This run uses the ASAP7 PDK with modified .lib files. The gates' delay, capacitance and power values were changed, so the results differ from those of the original ASAP7. The other PDK files (.lef, .gds, wire RC) are unchanged.

File: config.mk
export PLATFORM = asap7
export DESIGN_NAME = bram_arbiter
export DESIGN_NICKNAME = d
export VERILOG_FILES = /design/src/rtl/bram_arbiter.sv
export SDC_FILE = /design/constraint.sdc
export NUM_CORES = 1
export LEC_CHECK = 0
export BUFFER_PORTS_ARGS = -buffer_cell BUFx2_ASAP7_75t_R
export CORE_MARGIN = 2.5
export CORE_UTILIZATION = 25
export CORNER = WC
export CTS_CLUSTER_DIAMETER = 5
export DETAILED_ROUTE_END_ITERATION = 16
export RECOVER_POWER = 50
export SKIP_CTS_REPAIR_TIMING = 1
export SLEW_MARGIN = 15
export SYNTH_ARGS = -nofsm -noshare
export SYNTH_HDL_FRONTEND = slang
export SYNTH_SLANG_ARGS = --single-unit
export WC_NLDM_LIB_FILES = /design/modified/asap7sc7p5t_AO_RVT_SS_nldm_211120.lib /design/modified/asap7sc7p5t_INVBUF_RVT_SS_nldm_220122.lib /design/modified/asap7sc7p5t_OA_RVT_SS_nldm_211120.lib /design/modified/asap7sc7p5t_SIMPLE_RVT_SS_nldm_211120.lib /design/modified/asap7sc7p5t_SEQ_RVT_SS_nldm_220123.lib
File: constraint.sdc
# times in ps, capacitances in fF
create_clock -name I_CLK -period 540 [get_ports I_CLK]
set_input_delay 54 -clock I_CLK [delete_from_list [all_inputs] [get_ports I_CLK]]
set_output_delay 54 -clock I_CLK [all_outputs]
set_load 2 [all_outputs]
File: src/rtl/bram_arbiter.sv
// Two-master arbiter in front of a single-port BRAM with 1-cycle read latency.
// Serialises A/B accesses via REQ/GNT/ACK and returns registered read data.
module bram_arbiter #(
   parameter logic [15:0] P_OFFSET_MASK = 16'h00FF,
   parameter bit          P_FIXED_PRIO  = 1'b0
) (
   input  logic        I_CLK,
   input  logic        I_RESET,
   input  logic        I_A_REQ,
   input  logic        I_A_WE,
   input  logic [15:0] I_A_ADDR,
   input  logic [7:0]  I_A_WDATA,
   input  logic        I_B_REQ,
   input  logic        I_B_WE,
   input  logic [15:0] I_B_ADDR,
   input  logic [7:0]  I_B_WDATA,
   input  logic        I_B_LOCK,
   output logic        O_A_GNT,
   output logic        O_B_GNT,
   output logic        O_A_ACK,
   output logic        O_B_ACK,
   output logic [7:0]  O_A_RDATA,
   output logic [7:0]  O_B_RDATA,
   output logic        O_BRAM_EN,
   output logic        O_BRAM_WE,
   output logic [15:0] O_BRAM_ADDR,
   output logic [7:0]  O_BRAM_DIN,
   input  logic [7:0]  I_BRAM_DOUT
);

   // state      | meaning
   // ST_IDLE    | no access in flight, arbitrate on each edge
   // ST_ISSUE   | BRAM enabled for the granted access
   // ST_CAPTURE | read data on I_BRAM_DOUT; ack owner and re-arbitrate
   typedef enum logic [1:0] {ST_IDLE, ST_ISSUE, ST_CAPTURE} state_t;

   state_t      state_q, state_d;
   logic        a_gnt_q, a_gnt_d, b_gnt_q, b_gnt_d;
   logic        a_ack_q, a_ack_d, b_ack_q, b_ack_d;
   logic        en_q, en_d, we_q, we_d;
   logic [15:0] addr_q, addr_d;
   logic [7:0]  din_q, din_d;
   logic [7:0]  a_rdata_q, a_rdata_d, b_rdata_q, b_rdata_d;
   logic        owner_b_q, owner_b_d;
   logic        lat_we_q, lat_we_d;
   logic        ptr_b_q, ptr_b_d;
   logic        a_elig, b_elig, pick_b;

   assign a_elig = I_A_REQ & ~I_B_LOCK;
   assign b_elig = I_B_REQ;
   // ptr_b_q set means B is favoured on a tie
   assign pick_b = b_elig & (~a_elig | (~P_FIXED_PRIO & ptr_b_q));

   always_comb begin
      state_d   = state_q;
      a_gnt_d   = 1'b0;
      b_gnt_d   = 1'b0;
      a_ack_d   = 1'b0;
      b_ack_d   = 1'b0;
      en_d      = 1'b0;
      we_d      = 1'b0;
      addr_d    = addr_q;
      din_d     = din_q;
      a_rdata_d = a_rdata_q;
      b_rdata_d = b_rdata_q;
      owner_b_d = owner_b_q;
      lat_we_d  = lat_we_q;
      ptr_b_d   = ptr_b_q;

      case (state_q)
         ST_ISSUE: state_d = ST_CAPTURE;
         ST_CAPTURE: begin
            state_d = ST_IDLE;
            if (owner_b_q) begin
               b_ack_d = 1'b1;
               if (!lat_we_q) b_rdata_d = I_BRAM_DOUT;
            end else begin
               a_ack_d = 1'b1;
               if (!lat_we_q) a_rdata_d = I_BRAM_DOUT;
            end
         end
         default: state_d = ST_IDLE;
      endcase

      if ((state_q != ST_ISSUE) && (a_elig || b_elig)) begin
         state_d   = ST_ISSUE;
         en_d      = 1'b1;
         owner_b_d = pick_b;
         if (pick_b) begin
            b_gnt_d = 1'b1;
            we_d    = I_B_WE;
            addr_d  = I_B_ADDR & P_OFFSET_MASK;
            din_d   = I_B_WDATA;
         end else begin
            a_gnt_d = 1'b1;
            we_d    = I_A_WE;
            addr_d  = I_A_ADDR & P_OFFSET_MASK;
            din_d   = I_A_WDATA;
         end
         lat_we_d = we_d;
         if (a_elig && b_elig && !P_FIXED_PRIO) ptr_b_d = ~pick_b;
      end
   end

   always_ff @(posedge I_CLK) begin
      if (I_RESET) begin
         state_q   <= ST_IDLE;
         a_gnt_q   <= 1'b0;
         b_gnt_q   <= 1'b0;
         a_ack_q   <= 1'b0;
         b_ack_q   <= 1'b0;
         en_q      <= 1'b0;
         we_q      <= 1'b0;
         addr_q    <= '0;
         din_q     <= '0;
         a_rdata_q <= '0;
         b_rdata_q <= '0;
         owner_b_q <= 1'b0;
         lat_we_q  <= 1'b0;
         ptr_b_q   <= 1'b0;
      end else begin
         state_q   <= state_d;
         a_gnt_q   <= a_gnt_d;
         b_gnt_q   <= b_gnt_d;
         a_ack_q   <= a_ack_d;
         b_ack_q   <= b_ack_d;
         en_q      <= en_d;
         we_q      <= we_d;
         addr_q    <= addr_d;
         din_q     <= din_d;
         a_rdata_q <= a_rdata_d;
         b_rdata_q <= b_rdata_d;
         owner_b_q <= owner_b_d;
         lat_we_q  <= lat_we_d;
         ptr_b_q   <= ptr_b_d;
      end
   end

   assign O_A_GNT     = a_gnt_q;
   assign O_B_GNT     = b_gnt_q;
   assign O_A_ACK     = a_ack_q;
   assign O_B_ACK     = b_ack_q;
   assign O_A_RDATA   = a_rdata_q;
   assign O_B_RDATA   = b_rdata_q;
   assign O_BRAM_EN   = en_q;
   assign O_BRAM_WE   = we_q;
   assign O_BRAM_ADDR = addr_q;
   assign O_BRAM_DIN  = din_q;

endmodule

File: asap7_excerpts/config.mk
# From asap7/config.mk (excerpt)
# The design's config.mk overrides what is set with ?=.
export DONT_USE_CELLS          = *x1p*_ASAP7* *xp*_ASAP7*
export DONT_USE_CELLS          += SDF* ICG*
export IO_PLACER_H             ?= M4
export IO_PLACER_V             ?= M5
export MIN_ROUTING_LAYER       ?= M2
export MIN_CLK_ROUTING_LAYER   ?= M4
export MAX_ROUTING_LAYER       ?= M7
File: asap7_excerpts/tech.lef
# From asap7/lef/asap7_tech_1x_201209.lef (excerpt)
LAYER M2
  TYPE ROUTING ;
  DIRECTION HORIZONTAL ;
  WIDTH 0.018 ;
  PITCH 0.045 0.036 ;
END M2
LAYER M3
  TYPE ROUTING ;
  DIRECTION VERTICAL ;
  PITCH 0.036 ;
  WIDTH 0.018 ;
END M3
LAYER M4
  TYPE ROUTING ;
  DIRECTION HORIZONTAL ;
  PITCH 0.048 ;
  WIDTH 0.024 ;
END M4
LAYER M5
  TYPE ROUTING ;
  DIRECTION VERTICAL ;
  PITCH 0.048 ;
  WIDTH 0.024 ;
END M5
LAYER M6
  TYPE ROUTING ;
  DIRECTION HORIZONTAL ;
  PITCH 0.064 ;
  WIDTH 0.032 ;
END M6
LAYER M7
  TYPE ROUTING ;
  DIRECTION VERTICAL ;
  PITCH 0.064 ;
  WIDTH 0.032 ;
  TYPE ROUTING ;
  DIRECTION VERTICAL ;
END M7
# From asap7/lef/asap7sc7p5t_28_R_1x_220121a.lef (excerpt)
SITE asap7sc7p5t
  CLASS CORE ;
  SIZE 0.054 BY 0.270 ;
END asap7sc7p5t
File: asap7_excerpts/setRC.tcl
# From asap7/setRC.tcl (excerpt)
# kohm/um and fF/um, for estimates until the routed wires are extracted.
set_layer_rc -layer M2 -resistance 4.62311E-02 -capacitance 1.84542E-01
set_layer_rc -layer M3 -resistance 3.63251E-02 -capacitance 1.53955E-01
set_layer_rc -layer M4 -resistance 2.03083E-02 -capacitance 1.89434E-01
set_layer_rc -layer M5 -resistance 1.93005E-02 -capacitance 1.71593E-01
set_layer_rc -layer M6 -resistance 1.18619E-02 -capacitance 1.76146E-01
set_layer_rc -layer M7 -resistance 1.25311E-02 -capacitance 1.47030E-01
set_wire_rc -signal -resistance 3.23151E-02 -capacitance 1.73323E-01
set_wire_rc -clock -resistance 5.13971E-02 -capacitance 1.44549E-01
File: asap7_excerpts/modified/cells.lib
/* modified .lib: these are not the original PDK's values */
/* An excerpt, not the whole library; the values are the modified ones that the flow read. Cells:
   for some kinds of gate, the type with the most total area after synthesis of the first run. It
   also covers part of the worst setup path after synthesis of the first run. Some of that path's
   arcs have their delay table, with only the index points near the path's slews and loads. Where
   several tables fit an arc's edges, the slowest sets its delay; tables that set no delay on this
   path are left out. Further tables are examples, with their first few index points only. All files
   have the units and conditions of the first. Everything else is left out. */
/* /design/modified/asap7sc7p5t_AO_RVT_SS_nldm_211120.lib (modified) */
library (asap7sc7p5t_AO_RVT_SS_nldm_211120) {
  delay_model : table_lookup;
  capacitive_load_unit (1,ff);
  leakage_power_unit : "1pW";
  time_unit : "1ps";
  voltage_unit : "1V";
  nom_voltage : 0.63;
  lu_table_template (delay_template_7x7_x1) {
    variable_1 : input_net_transition;
    variable_2 : total_output_net_capacitance;
  }
  power_lut_template (power_template_7x7_x1) {
    variable_1 : input_transition_time;
    variable_2 : total_output_net_capacitance;
  }
  cell (AOI22x1_ASAP7_75t_R) {
    area : 0.1458;
    leakage_power () {
      value : 1757.86;
    }
    pin (Y) {
      direction : output;
      function : "(!A1 * !B1) + (!A1 * !B2) + (!A2 * !B1) + (!A2 * !B2)";
      timing () {
        related_pin : "A1";
        timing_sense : negative_unate;
        timing_type : combinational;
        cell_rise (delay_template_7x7_x1) {
          index_1 ("5, 10, 20");
          index_2 ("0.72, 1.44, 2.88");
          values ( \
            "27.2932, 34.63, 49.1562", \
            "29.7127, 36.9033, 51.5603", \
            "34.4745, 41.564, 56.3093" \
          );
        }
      }
      internal_power () {
        related_pin : "B2";
        when : "(!A1 * !A2 * B1)";
        rise_power (power_template_7x7_x1) {
          index_1 ("5, 10, 20");
          index_2 ("0.72, 1.44");
          values ( \
            "0.188213, 0.189446", \
            "0.185607, 0.187246", \
            "0.18237, 0.18418" \
          );
        }
      }
    }
    pin (A1) {
      direction : input;
      capacitance : 0.66173;
    }
    pin (A2) {
      direction : input;
      capacitance : 0.7518;
    }
    pin (B1) {
      direction : input;
      capacitance : 0.603756;
    }
    pin (B2) {
      direction : input;
      capacitance : 0.695695;
    }
  }
}
/* /design/modified/asap7sc7p5t_INVBUF_RVT_SS_nldm_220122.lib (modified) */
library (asap7sc7p5t_INVBUF_RVT_SS_nldm_211120) {
  lu_table_template (delay_template_7x7_x1) {
    variable_1 : input_net_transition;
    variable_2 : total_output_net_capacitance;
  }
  cell (BUFx3_ASAP7_75t_R) {
    area : 0.08748;
    leakage_power () {
      value : 1471;
    }
    pin (Y) {
      direction : output;
      function : "A";
      timing () {
        related_pin : "A";
        timing_sense : positive_unate;
        timing_type : combinational;
        cell_rise (delay_template_7x7_x1) {
          index_1 ("10, 20, 40, 80");
          index_2 ("1.44, 2.88");
          values ( \
            "21.9817, 25.5151", \
            "25.5145, 29.0245", \
            "31.8177, 35.3681", \
            "40.9374, 44.6342" \
          );
        }
      }
    }
    pin (A) {
      direction : input;
      capacitance : 0.523059;
    }
  }
  cell (INVx1_ASAP7_75t_R) {
    area : 0.04374;
    leakage_power () {
      value : 579.87;
    }
    pin (Y) {
      direction : output;
      function : "!A";
    }
    pin (A) {
      direction : input;
      capacitance : 0.526677;
    }
  }
  cell (INVx4_ASAP7_75t_R) {
    area : 0.08748;
    pin (Y) {
      direction : output;
      function : "!A";
      timing () {
        related_pin : "A";
        timing_sense : negative_unate;
        timing_type : combinational;
        cell_fall (delay_template_7x7_x1) {
          index_1 ("20, 40, 80");
          index_2 ("2.88, 5.76, 11.52");
          values ( \
            "21.9274, 29.0174, 41.3467", \
            "29.5468, 39.5368, 54.4256", \
            "39.8507, 53.7531, 74.6772" \
          );
        }
      }
    }
    pin (A) {
      direction : input;
      capacitance : 1.97556;
    }
  }
}
/* /design/modified/asap7sc7p5t_OA_RVT_SS_nldm_211120.lib (modified) */
library (asap7sc7p5t_OA_RVT_SS_nldm_211120) {
  lu_table_template (delay_template_7x7_x1) {
    variable_1 : input_net_transition;
    variable_2 : total_output_net_capacitance;
  }
  power_lut_template (power_template_7x7_x1) {
    variable_1 : input_transition_time;
    variable_2 : total_output_net_capacitance;
  }
  cell (OA211x2_ASAP7_75t_R) {
    area : 0.11664;
    pin (Y) {
      direction : output;
      function : "(A1 * B * C) + (A2 * B * C)";
      timing () {
        related_pin : "B";
        timing_sense : positive_unate;
        timing_type : combinational;
        when : "(A1 * !A2 * C)";
        cell_rise (delay_template_7x7_x1) {
          index_1 ("20, 40, 80");
          index_2 ("1.44, 2.88, 5.76");
          values ( \
            "64.3522, 74.1259, 90.52", \
            "72.1273, 81.8709, 98.2506", \
            "85.4085, 95.2844, 111.823" \
          );
        }
      }
    }
    pin (A1) {
      direction : input;
      capacitance : 0.303187;
    }
    pin (A2) {
      direction : input;
      capacitance : 0.32254;
    }
    pin (B) {
      direction : input;
      capacitance : 0.244511;
    }
    pin (C) {
      direction : input;
      capacitance : 0.251355;
    }
  }
  cell (OAI22x1_ASAP7_75t_R) {
    area : 0.1458;
    leakage_power () {
      value : 2120.03;
    }
    pin (Y) {
      direction : output;
      function : "(!A1 * !A2) + (!B1 * !B2)";
      internal_power () {
        related_pin : "B2";
        when : "(!A1 * A2 * !B1)";
        rise_power (power_template_7x7_x1) {
          index_1 ("5, 10, 20");
          index_2 ("0.72, 1.44");
          values ( \
            "0.272682, 0.273546", \
            "0.269358, 0.269799", \
            "0.266577, 0.265635" \
          );
        }
      }
    }
    pin (A1) {
      direction : input;
      capacitance : 0.66087;
    }
    pin (A2) {
      direction : input;
      capacitance : 0.753609;
    }
    pin (B1) {
      direction : input;
      capacitance : 0.603117;
    }
    pin (B2) {
      direction : input;
      capacitance : 0.695775;
    }
  }
}
/* /design/modified/asap7sc7p5t_SIMPLE_RVT_SS_nldm_211120.lib (modified) */
library (asap7sc7p5t_SIMPLE_RVT_SS_nldm_211120) {
  lu_table_template (delay_template_7x7_x1) {
    variable_1 : input_net_transition;
    variable_2 : total_output_net_capacitance;
  }
  cell (AND2x2_ASAP7_75t_R) {
    area : 0.08748;
    leakage_power () {
      value : 1648.68;
    }
    pin (Y) {
      direction : output;
      function : "(A * B)";
      timing () {
        related_pin : "A";
        timing_sense : positive_unate;
        timing_type : combinational;
        cell_rise (delay_template_7x7_x1) {
          index_1 ("5, 10");
          index_2 ("1.44, 2.88, 5.76");
          values ( \
            "43.6307, 52.3791, 67.7877", \
            "45.8293, 54.5734, 69.9928" \
          );
        }
      }
    }
    pin (A) {
      direction : input;
      capacitance : 0.344572;
    }
    pin (B) {
      direction : input;
      capacitance : 0.377599;
    }
  }
  cell (NAND2x1_ASAP7_75t_R) {
    area : 0.08748;
    leakage_power () {
      value : 856.716;
    }
    pin (Y) {
      direction : output;
      function : "(!A) + (!B)";
      timing () {
        related_pin : "B";
        timing_sense : negative_unate;
        timing_type : combinational;
        cell_rise (delay_template_7x7_x1) {
          index_1 ("5, 10, 20");
          index_2 ("0.72, 1.44");
          values ( \
            "14.478, 20.2065", \
            "16.3345, 22.1286", \
            "20.5312, 26.114" \
          );
        }
      }
    }
    pin (A) {
      direction : input;
      capacitance : 0.786164;
    }
    pin (B) {
      direction : input;
      capacitance : 0.785777;
    }
  }
  cell (NOR2x1_ASAP7_75t_R) {
    area : 0.08748;
    leakage_power () {
      value : 730.366;
    }
    pin (Y) {
      direction : output;
      function : "(!A * !B)";
      timing () {
        related_pin : "A";
        timing_sense : negative_unate;
        timing_type : combinational;
        cell_rise (delay_template_7x7_x1) {
          index_1 ("5, 10, 20");
          index_2 ("0.72, 1.44");
          values ( \
            "16.8731, 22.4997", \
            "18.8479, 24.5163", \
            "22.2667, 27.9774" \
          );
        }
      }
    }
    pin (A) {
      direction : input;
      capacitance : 0.846185;
    }
    pin (B) {
      direction : input;
      capacitance : 0.860089;
    }
  }
  cell (OR4x1_ASAP7_75t_R) {
    area : 0.10206;
    leakage_power () {
      value : 1012.29;
    }
    pin (Y) {
      direction : output;
      function : "(A) + (B) + (C) + (D)";
      timing () {
        related_pin : "D";
        timing_sense : positive_unate;
        timing_type : combinational;
        cell_fall (delay_template_7x7_x1) {
          index_1 ("40, 80, 160");
          index_2 ("0.72, 1.44, 2.88");
          values ( \
            "107.545, 118.361, 135.61", \
            "116.919, 127.873, 145.185", \
            "128.632, 140.142, 158.229" \
          );
        }
      }
    }
    pin (A) {
      direction : input;
      capacitance : 0.498589;
    }
    pin (B) {
      direction : input;
      capacitance : 0.458892;
    }
    pin (C) {
      direction : input;
      capacitance : 0.455268;
    }
    pin (D) {
      direction : input;
      capacitance : 0.472451;
    }
  }
  cell (TIELOx1_ASAP7_75t_R) {
    area : 0.04374;
    leakage_power () {
      value : 1.57306;
    }
    pin (L) {
      direction : output;
      function : "0";
    }
  }
}
/* /design/modified/asap7sc7p5t_SEQ_RVT_SS_nldm_220123.lib (modified) */
library (asap7sc7p5t_SEQ_RVT_SS_nldm_220123) {
  lu_table_template (delay_template_7x7) {
    variable_1 : input_net_transition;
    variable_2 : total_output_net_capacitance;
  }
  power_lut_template (passive_power_template_7x1) {
    variable_1 : input_transition_time;
  }
  cell (DFFHQNx1_ASAP7_75t_R) {
    area : 0.2916;
    leakage_power () {
      value : 2014.87;
    }
    pin (QN) {
      direction : output;
      function : "IQN";
      timing () {
        related_pin : "CLK";
        timing_sense : non_unate;
        timing_type : rising_edge;
        cell_rise (delay_template_7x7) {
          index_1 ("5, 10");
          index_2 ("0.72, 1.44, 2.88");
          values ( \
            "76.4718, 84.9535, 98.8419", \
            "78.4776, 86.9535, 100.848" \
          );
        }
      }
    }
    pin (CLK) {
      direction : input;
      capacitance : 0.321579;
      internal_power () {
        when : "(!D * !QN)";
        fall_power (passive_power_template_7x1) {
          index_1 ("5, 10, 20");
          values ( \
            "0.415198, 0.413263, 0.409494" \
          );
        }
      }
    }
    pin (D) {
      direction : input;
      capacitance : 0.377803;
    }
    ff (IQN,IQNN) {
      clocked_on : "CLK";
      next_state : "!D";
    }
  }
}
Results with the modified .lib:
* Use of the excerpt's cells after synthesis of the first run
Instances and area:
- DFFHQNx1 | number 42, area of all instances 12.247 µm²
- AOI22x1 | number 16, area of all instances 2.333 µm²
- OAI22x1 | number 16, area of all instances 2.333 µm²
- INVx1 | number 44, area of all instances 1.925 µm²
- OA211x2 | number 16, area of all instances 1.866 µm²
- AND2x2 | number 19, area of all instances 1.662 µm²
- BUFx3 | number 19, area of all instances 1.662 µm²
- NAND2x1 | number 17, area of all instances 1.487 µm²
- OR4x1 | number 3, area of all instances 0.306 µm²
- INVx4 | number 1, area of all instances 0.087 µm²
- NOR2x1 | number 1, area of all instances 0.087 µm²
- TIELOx1 | number 1, area of all instances 0.044 µm²
- types not in the excerpt (16) | number 43, area of all instances 4.476 µm²
- all cells | number 238, area of all instances 30.516 µm²

* Slew, load and delay along the worst setup path after synthesis of the first run
Ideal clock, no wire load.
Launch: kind register -> register, launch clock arrival 0.0 ps
Arcs:
- DFFHQNx1 | timing arc CLK to QN, transitions rise to rise, slew at the input 0.0 ps, load capacitance 2.37 fF, cell delay 91.9 ps
- INVx4 | timing arc A to Y, transitions rise to fall, slew at the input 57.5 ps, load capacitance 4.57 fF, cell delay 40.9 ps
- OR4x1 | timing arc D to Y, transitions fall to fall, slew at the input 42.8 ps, load capacitance 1.00 fF, cell delay 112.3 ps
- BUFx6f | timing arc A to Y, transitions fall to fall, slew at the input 44.4 ps, load capacitance 6.65 fF, cell delay 38.6 ps
- BUFx12f | timing arc A to Y, transitions fall to fall, slew at the input 18.1 ps, load capacitance 4.15 fF, cell delay 25.8 ps
- NAND2x1 | timing arc B to Y, transitions fall to rise, slew at the input 10.7 ps, load capacitance 0.24 fF, cell delay 12.8 ps
- OA211x2 | timing arc B to Y, transitions rise to rise, slew at the input 26.1 ps, load capacitance 0.52 fF, cell delay 60.5 ps
- BUFx3 | timing arc A to Y, transitions rise to rise, slew at the input 24.3 ps, load capacitance 0.38 fF, cell delay 24.3 ps
End of the path: data arrival time 407.2 ps, required time 510.0 ps, path slack 102.8 ps

Results with the modified .lib:
==> flow_metrics.tcl, run 1 <==
set metrics [dict create \
    slew_violations 0 \
    row_count 40 \
    wl_per_cell_um 1.91 \
    grt_pass1_wl_mm 1.11 \
    crit_chain "INVx1 > NAND2x1 > AO21x2 > OAI22x1" \
    setup_viol 0 \
    core_sq_um 118 \
    synth_area_leaders "DFFHQNx1 (40%), AOI22x1 (7.6%), OAI22x1 (7.6%)" \
    synth_cells 238 \
    r2r_setup_slack_ps 71 \
    cts-root-buf "BUFx4" \
    cp_num_buf_inv 1 \
    critPathLaunchType "flip-flop" \
    p_comb_share_pct 19.4 \
    numPortBuffers 84 \
    dieArea_sq_um 258 \
    fin_crit_ps 469 \
    switchingPower_w 0.0000347 \
    wl_m2_um 277 \
    drt_pass1_iterations 2 \
    intPower_w 0.0000963 \
    seq_area_sq_um 12.2 \
    postSynthAreaPerCell_sq_um 0.128 \
    drive_gt1_share_pct 46.5 \
    viasPerCell 5.22 \
    place_hpwl_um 603 \
    worst_path_dominant_cell_family "compound AO/OA/AOI/OAI gates" \
    ys.flop_type "DFFHQNx1" \
    swShare_pct 26.4 \
    cp_max_fo 16 \
    wl_m4_um 155 \
    gr-total-overflow 0 \
    die-height_um 16.0 \
    rsz0062_at_grt "false" \
    async_flop_share_pct 0 \
    cts.clk_slew.worst_paths_ps 30 \
    final_nets 361 \
    drtIter0Drc 42 \
    start_util_pct 25.8 \
    yosysMostFrequentCell "INVx1" \
    grt_pass1_vias 2015 \
    detail-route-antenna-nets 0 \
    slew-limit-headroom_pct 41.3 \
    htreeDepth 2 \
    gp_congestion 0.492 \
    fin_area_sq_um 36.4 \
    holdWs_ps 21.8 \
    fin_skew_ps 3.56 \
    p_leak_nw 302 \
    design.portCount 109 \
    drc 0 \
    fin_tns_setup_ps 0 \
    worstPathArrival_ps 507 \
    yosysWarnings 1 \
    cts-buffers-inserted 5 \
    placed_cell_area_sq_um 35.8 \
    multiInputGateArea_sq_um 12.0 \
    clockBufferDepth 2 \
    drt-total-wl_um 725 \
    die_x_um 16.0 \
    synth_cell_types 28 \
    synth-seq-cells 42 \
    clock_latency_ps 72 \
    yosysTopAreaCellShare_pct 40.1 \
    wl_m3_um 244 \
    num_vias 1979 \
    timing.final.hold_violations 0 \
    cts_tree "built" \
    slowest_delay_ps 151 \
    finalCritPeriodShare_pct 86.8 \
    max-vdd-ir-drop_mv 1.44 \
    cts.sinks 42 \
    pwr-share-clk_pct 23.7 \
    area_growth_pct 19.4 \
    grt_max_degree 22 \
    dr.max_layer_used "M5" \
    cp.required_ps 578 \
    yosysSeqAreaShare_pct 40.1 \
    synth_commonest_cells "INVx1 (44), DFFHQNx1 (42), BUFx2 (21)" \
    status "complete, no violations" \
    power_density_nw_per_um2 3600 \
    crit_type "reg -> reg" \
    fill_cells 555 \
    max_cap_viol_count 0 \
    synth_area_sq_um 30.5 \
    cp-end-kind "flip-flop" \
    grt_usage_pct 3.40 \
    max_freq_mhz 2130 \
    cpMaxStageDelayCell "AO21x2" \
    worst_slew_pin_slew_ps 188 \
    hold_class "in -> reg" \
    seq_power_share_pct 56.8 \
    antenna_cells 0 \
    synth_top_area_cell "DFFHQNx1" \
]
registers in the layout, indices dropped and copies added, names as in the netlist:
name	flops
O_A_ACK	1
owner_b_q	1
O_BRAM_DIN	8
O_B_ACK	1
O_A_RDATA	8
O_BRAM_WE	1
O_A_GNT	1
lat_we_q	1
O_B_GNT	1
state_q	2
O_BRAM_ADDR	8
ptr_b_q	1
O_B_RDATA	8
worst reg2reg max path: stages (launching register included):
cell,delay (ps)
DFFHQNx1,90
INVx1,69
NAND2x1,66
AO21x2,151
OAI22x1,59
power groups by stage:
stage                     Combinational (W)  Clock [W]  Sequential [W]
after global routing              0.0000279  0.0000350       0.0000748
after floorplan                   0.0000197          0       0.0000768
final                             0.0000255  0.0000312       0.0000746
after detailed placement          0.0000263          0       0.0000771
after global placement            0.0000262          0       0.0000771
after CTS                         0.0000264  0.0000326       0.0000747
routing by layer:
metal / track usage [%] / vias up
M1: - / 854
M2: 6.54 / 978
M3: 4.81 / 113
M4: 4.31 / 34
M5: 1.57 / 0
M6: 0 / 0
M7: 0 / -
worst paths after layout:
check / from / end / cells past startpoint
max: state_q[0] / O_BRAM_ADDR[7] / 4
min: I_A_WDATA[7] / O_BRAM_DIN[7] / 3
max reg2reg: state_q[0] / O_BRAM_ADDR[7] / 4
min reg2reg: O_BRAM_ADDR[0] / O_BRAM_ADDR[0] / 1
logic make-up (layout without fill, tap and decap cells):
logic type,Yosys count,count (layout),synth area share [%]
other,1,8,0.143
flip-flops,42,42,40.1
AND/OR/NAND/NOR,47,47,14.6
buffers and inverters,92,146,20.4
AO/OA/AOI/OAI,56,56,24.7
through the flow:
stage | total power [W] | worst slack (ps) | instances | util, %
finish | 0.000131 | 71.3 | 379 | 30.8
global route | 0.000138 | 42.5 | 379 | 30.8
CTS | 0.000134 | 104 | 379 | 30.9
detailed placement | 0.000103 | 101 | 371 | 30.2
global placement | 0.000103 | 108 | 371 | 30.2
floorplan | 0.0000965 | 103 | 245 | -
final cells by class:
type	instances	share of cell area, %
flip-flops and latches	42	33.6
repair buffers	90	18.2
multi-input cells	103	32.9
clock inverters	1	0.200
well taps	80	6.40
clock buffers	7	1.80
inverters	48	5.84
tie cells	8	0.960
cells in the final DEF, fill, tap and decap left out:
master and n:
AND2x2 19, AND3x1 3, AND4x1 1, AO21x1 1, AO21x2 2, AO22x1 2
AO31x2 1, AO32x1 1, AOI21x1 1, AOI22x1 16, BUFx2 86, BUFx3 6
BUFx4 5, DFFHQNx1 42, INVx1 46, INVx2 2, INVx3 1, NAND2x1 17
NAND3x1 1, NAND3x2 1, NOR2x1 1, OA211x2 16, OAI22x1 16, OR3x1 1
OR4x1 3, TIELOx1 8
Note: power is estimated with default switching activity, not from simulation.
==> run 2, diff against run 1 <==
==> constraint.sdc (replaced) <==
# times in ps, capacitances in fF
create_clock -name I_CLK -period 540 [get_ports I_CLK]
set_input_delay 27 -clock I_CLK [delete_from_list [all_inputs] [get_ports I_CLK]]
set_output_delay 27 -clock I_CLK [all_outputs]
set_load 2 [all_outputs]
Results with the modified .lib:
==> run 2 against run 1 <==
Sequential cell count did not move. Setup slack improved by 3.1 ps. Register-to-register slack improved by 3 ps. Final cell count rose by 4.0%. Critical path depth rose by 1. Core utilization rose by 1.1 points. Non-clock buffer count rose by 15. Sequential share of layout area fell by 1.2 points. First-iteration DRC count rose by 17%. Clock power rose by 16%.
==> flow_metrics.tcl, run 2 (same netlist as run 1, synthesis figures left out) <==
set metrics [dict create \
    status "complete, no violations" \
    cts-root-buf "BUFx4" \
    dieArea_sq_um 258 \
    slew_violations 0 \
    power_density_nw_per_um2 3650 \
    timing.final.hold_violations 0 \
    fin_area_sq_um 37.7 \
    grt_pass1_vias 1967 \
    cts-buffers-inserted 5 \
    p_leak_nw 313 \
    drtIter0Drc 49 \
    max_freq_mhz 2150 \
    rsz0062_at_grt "false" \
    max_cap_viol_count 0 \
    cp-end-kind "flip-flop" \
    clockBufferDepth 2 \
    core_sq_um 118 \
    intPower_w 0.000102 \
    placed_cell_area_sq_um 35.7 \
    cp.required_ps 607 \
    critPathLaunchType "flip-flop" \
    slew-limit-headroom_pct 42.7 \
    die_x_um 16.0 \
    worstSetupStartpoint "state_q[0]" \
    final_common_cell "BUFx2" \
    rr_worst_depth 5 \
    num_vias 2092 \
    pwr-share-clk_pct 26.3 \
    wl_m4_um 154 \
    clock_latency_ps 72 \
    row_count 40 \
    cp-endpoint "owner_b_q" \
    wl_m3_um 257 \
    final_nets 376 \
    antenna_cells 0 \
    numPortBuffers 84 \
    mostFrequentLayoutCells "BUFx2 (101), INVx1 (45), DFFHQNx1 (42), AND2x2 (19), NAND2x1 (17)" \
    holdWs_ps 15.6 \
    cts_tree "built" \
    worst_slew_pin_slew_ps 183 \
    htreeDepth 2 \
    setup_viol 0 \
    dpl.cell_count 370 \
    crit_type "reg -> reg" \
    max-vdd-ir-drop_mv 1.22 \
    swShare_pct 25.5 \
    finalCritPeriodShare_pct 86.2 \
    reg2reg_to "owner_b_q" \
    cts.sinks 42 \
    design.portCount 109 \
    seq_power_share_pct 54.2 \
    dr.max_layer_used "M5" \
    layout.cells.non_filler 394 \
    fin_crit_ps 466 \
    start_util_pct 25.8 \
    gr-total-overflow 0 \
    fill_cells 548 \
    finalPower_w 0.000138 \
    wl_m2_um 273 \
    area_growth_pct 23.7 \
    viasPerCell 5.31 \
    r2r_setup_slack_ps 74 \
    switchingPower_w 0.0000351 \
    detail-route-antenna-nets 0 \
    die-height_um 16.0 \
    grt_max_degree 22 \
    fin_tns_setup_ps 0 \
    drc 0 \
    cts.clk_slew.worst_paths_ps 29 \
    hold_class "in -> reg" \
    gp_congestion 0.492 \
    cp_max_fo 18 \
    fin_skew_ps 4.37 \
    worstPathArrival_ps 533 \
    drive_gt1_share_pct 49.4 \
    wl_per_cell_um 1.88 \
    r2r_start "state_q[0]" \
    grt_usage_pct 3.30 \
    drt_pass1_iterations 3 \
    place_hpwl_um 602 \
    grt_pass1_wl_mm 1.07 \
    p_comb_share_pct 19.5 \
    drt-total-wl_um 739 \
]
run 2: cell count changes in the layout (fill, tap and decap cells not counted), sizes merged:
cell | previous run | this run
BUF | 97 | 113
INV | 49 | 48
run 2: worst min-delay path by stage:
stage                      startpoint  slack (ps)  cells past startpoint              to
final                         I_RESET          16                      3         O_B_ACK
after global placement    I_A_ADDR[2]          77                      3  O_BRAM_ADDR[2]
after CTS                 I_A_ADDR[6]          -7                      3  O_BRAM_ADDR[6]
after global routing          I_RESET          15                      3         O_B_ACK
after detailed placement  I_A_ADDR[0]          78                      3  O_BRAM_ADDR[0]
after floorplan           I_A_ADDR[0]          49                      2  O_BRAM_ADDR[0]
run 2: final cells by class:
| type | count | area, sq um | area share [%] |
|---|---|---|---|
| clock buffer | 8 | 0.904 | 2.39 |
| multi-input combinational | 103 | 12.0 | 31.8 |
| tap | 80 | 2.33 | 6.18 |
| timing repair buffer | 105 | 7.73 | 20.5 |
| tie | 8 | 0.350 | 0.927 |
| inverter | 48 | 2.19 | 5.79 |
| sequential | 42 | 12.2 | 32.4 |
run 2: power by group through the flow:
stage / clock network [W] / logic (W) / registers, W
after floorplan: 0 / 0.0000197 / 0.0000768
after global placement: 0 / 0.0000261 / 0.0000770
after detailed placement: 0 / 0.0000263 / 0.0000771
after CTS: 0.0000376 / 0.0000264 / 0.0000747
after global routing: 0.0000394 / 0.0000293 / 0.0000748
final: 0.0000362 / 0.0000269 / 0.0000746
run 2: worst max-delay path, stage by stage (launching register included):
cell and delay, ps:
DFFHQNx1 89, INVx1 69, NAND2x1 64, NAND3x2 108, INVx5 45, AO32x1 83
run 2: layer usage:
metal | global-route usage, % | vias to the layer above
M4 | 4.32 | 33
M1 | - | 884
M7 | 0 | -
M5 | 1.62 | 0
M6 | 0 | 0
M3 | 4.64 | 130
M2 | 6.19 | 1045
run 2: through the flow:
stage          worst slack (ps)  util (%)
4_1_cts                     105      30.9
5_1_grt                    52.2      31.9
3_5_place_dp                109      30.2
3_3_place_gp                112      30.2
6_report                   74.4      31.9
2_1_floorplan               103         -
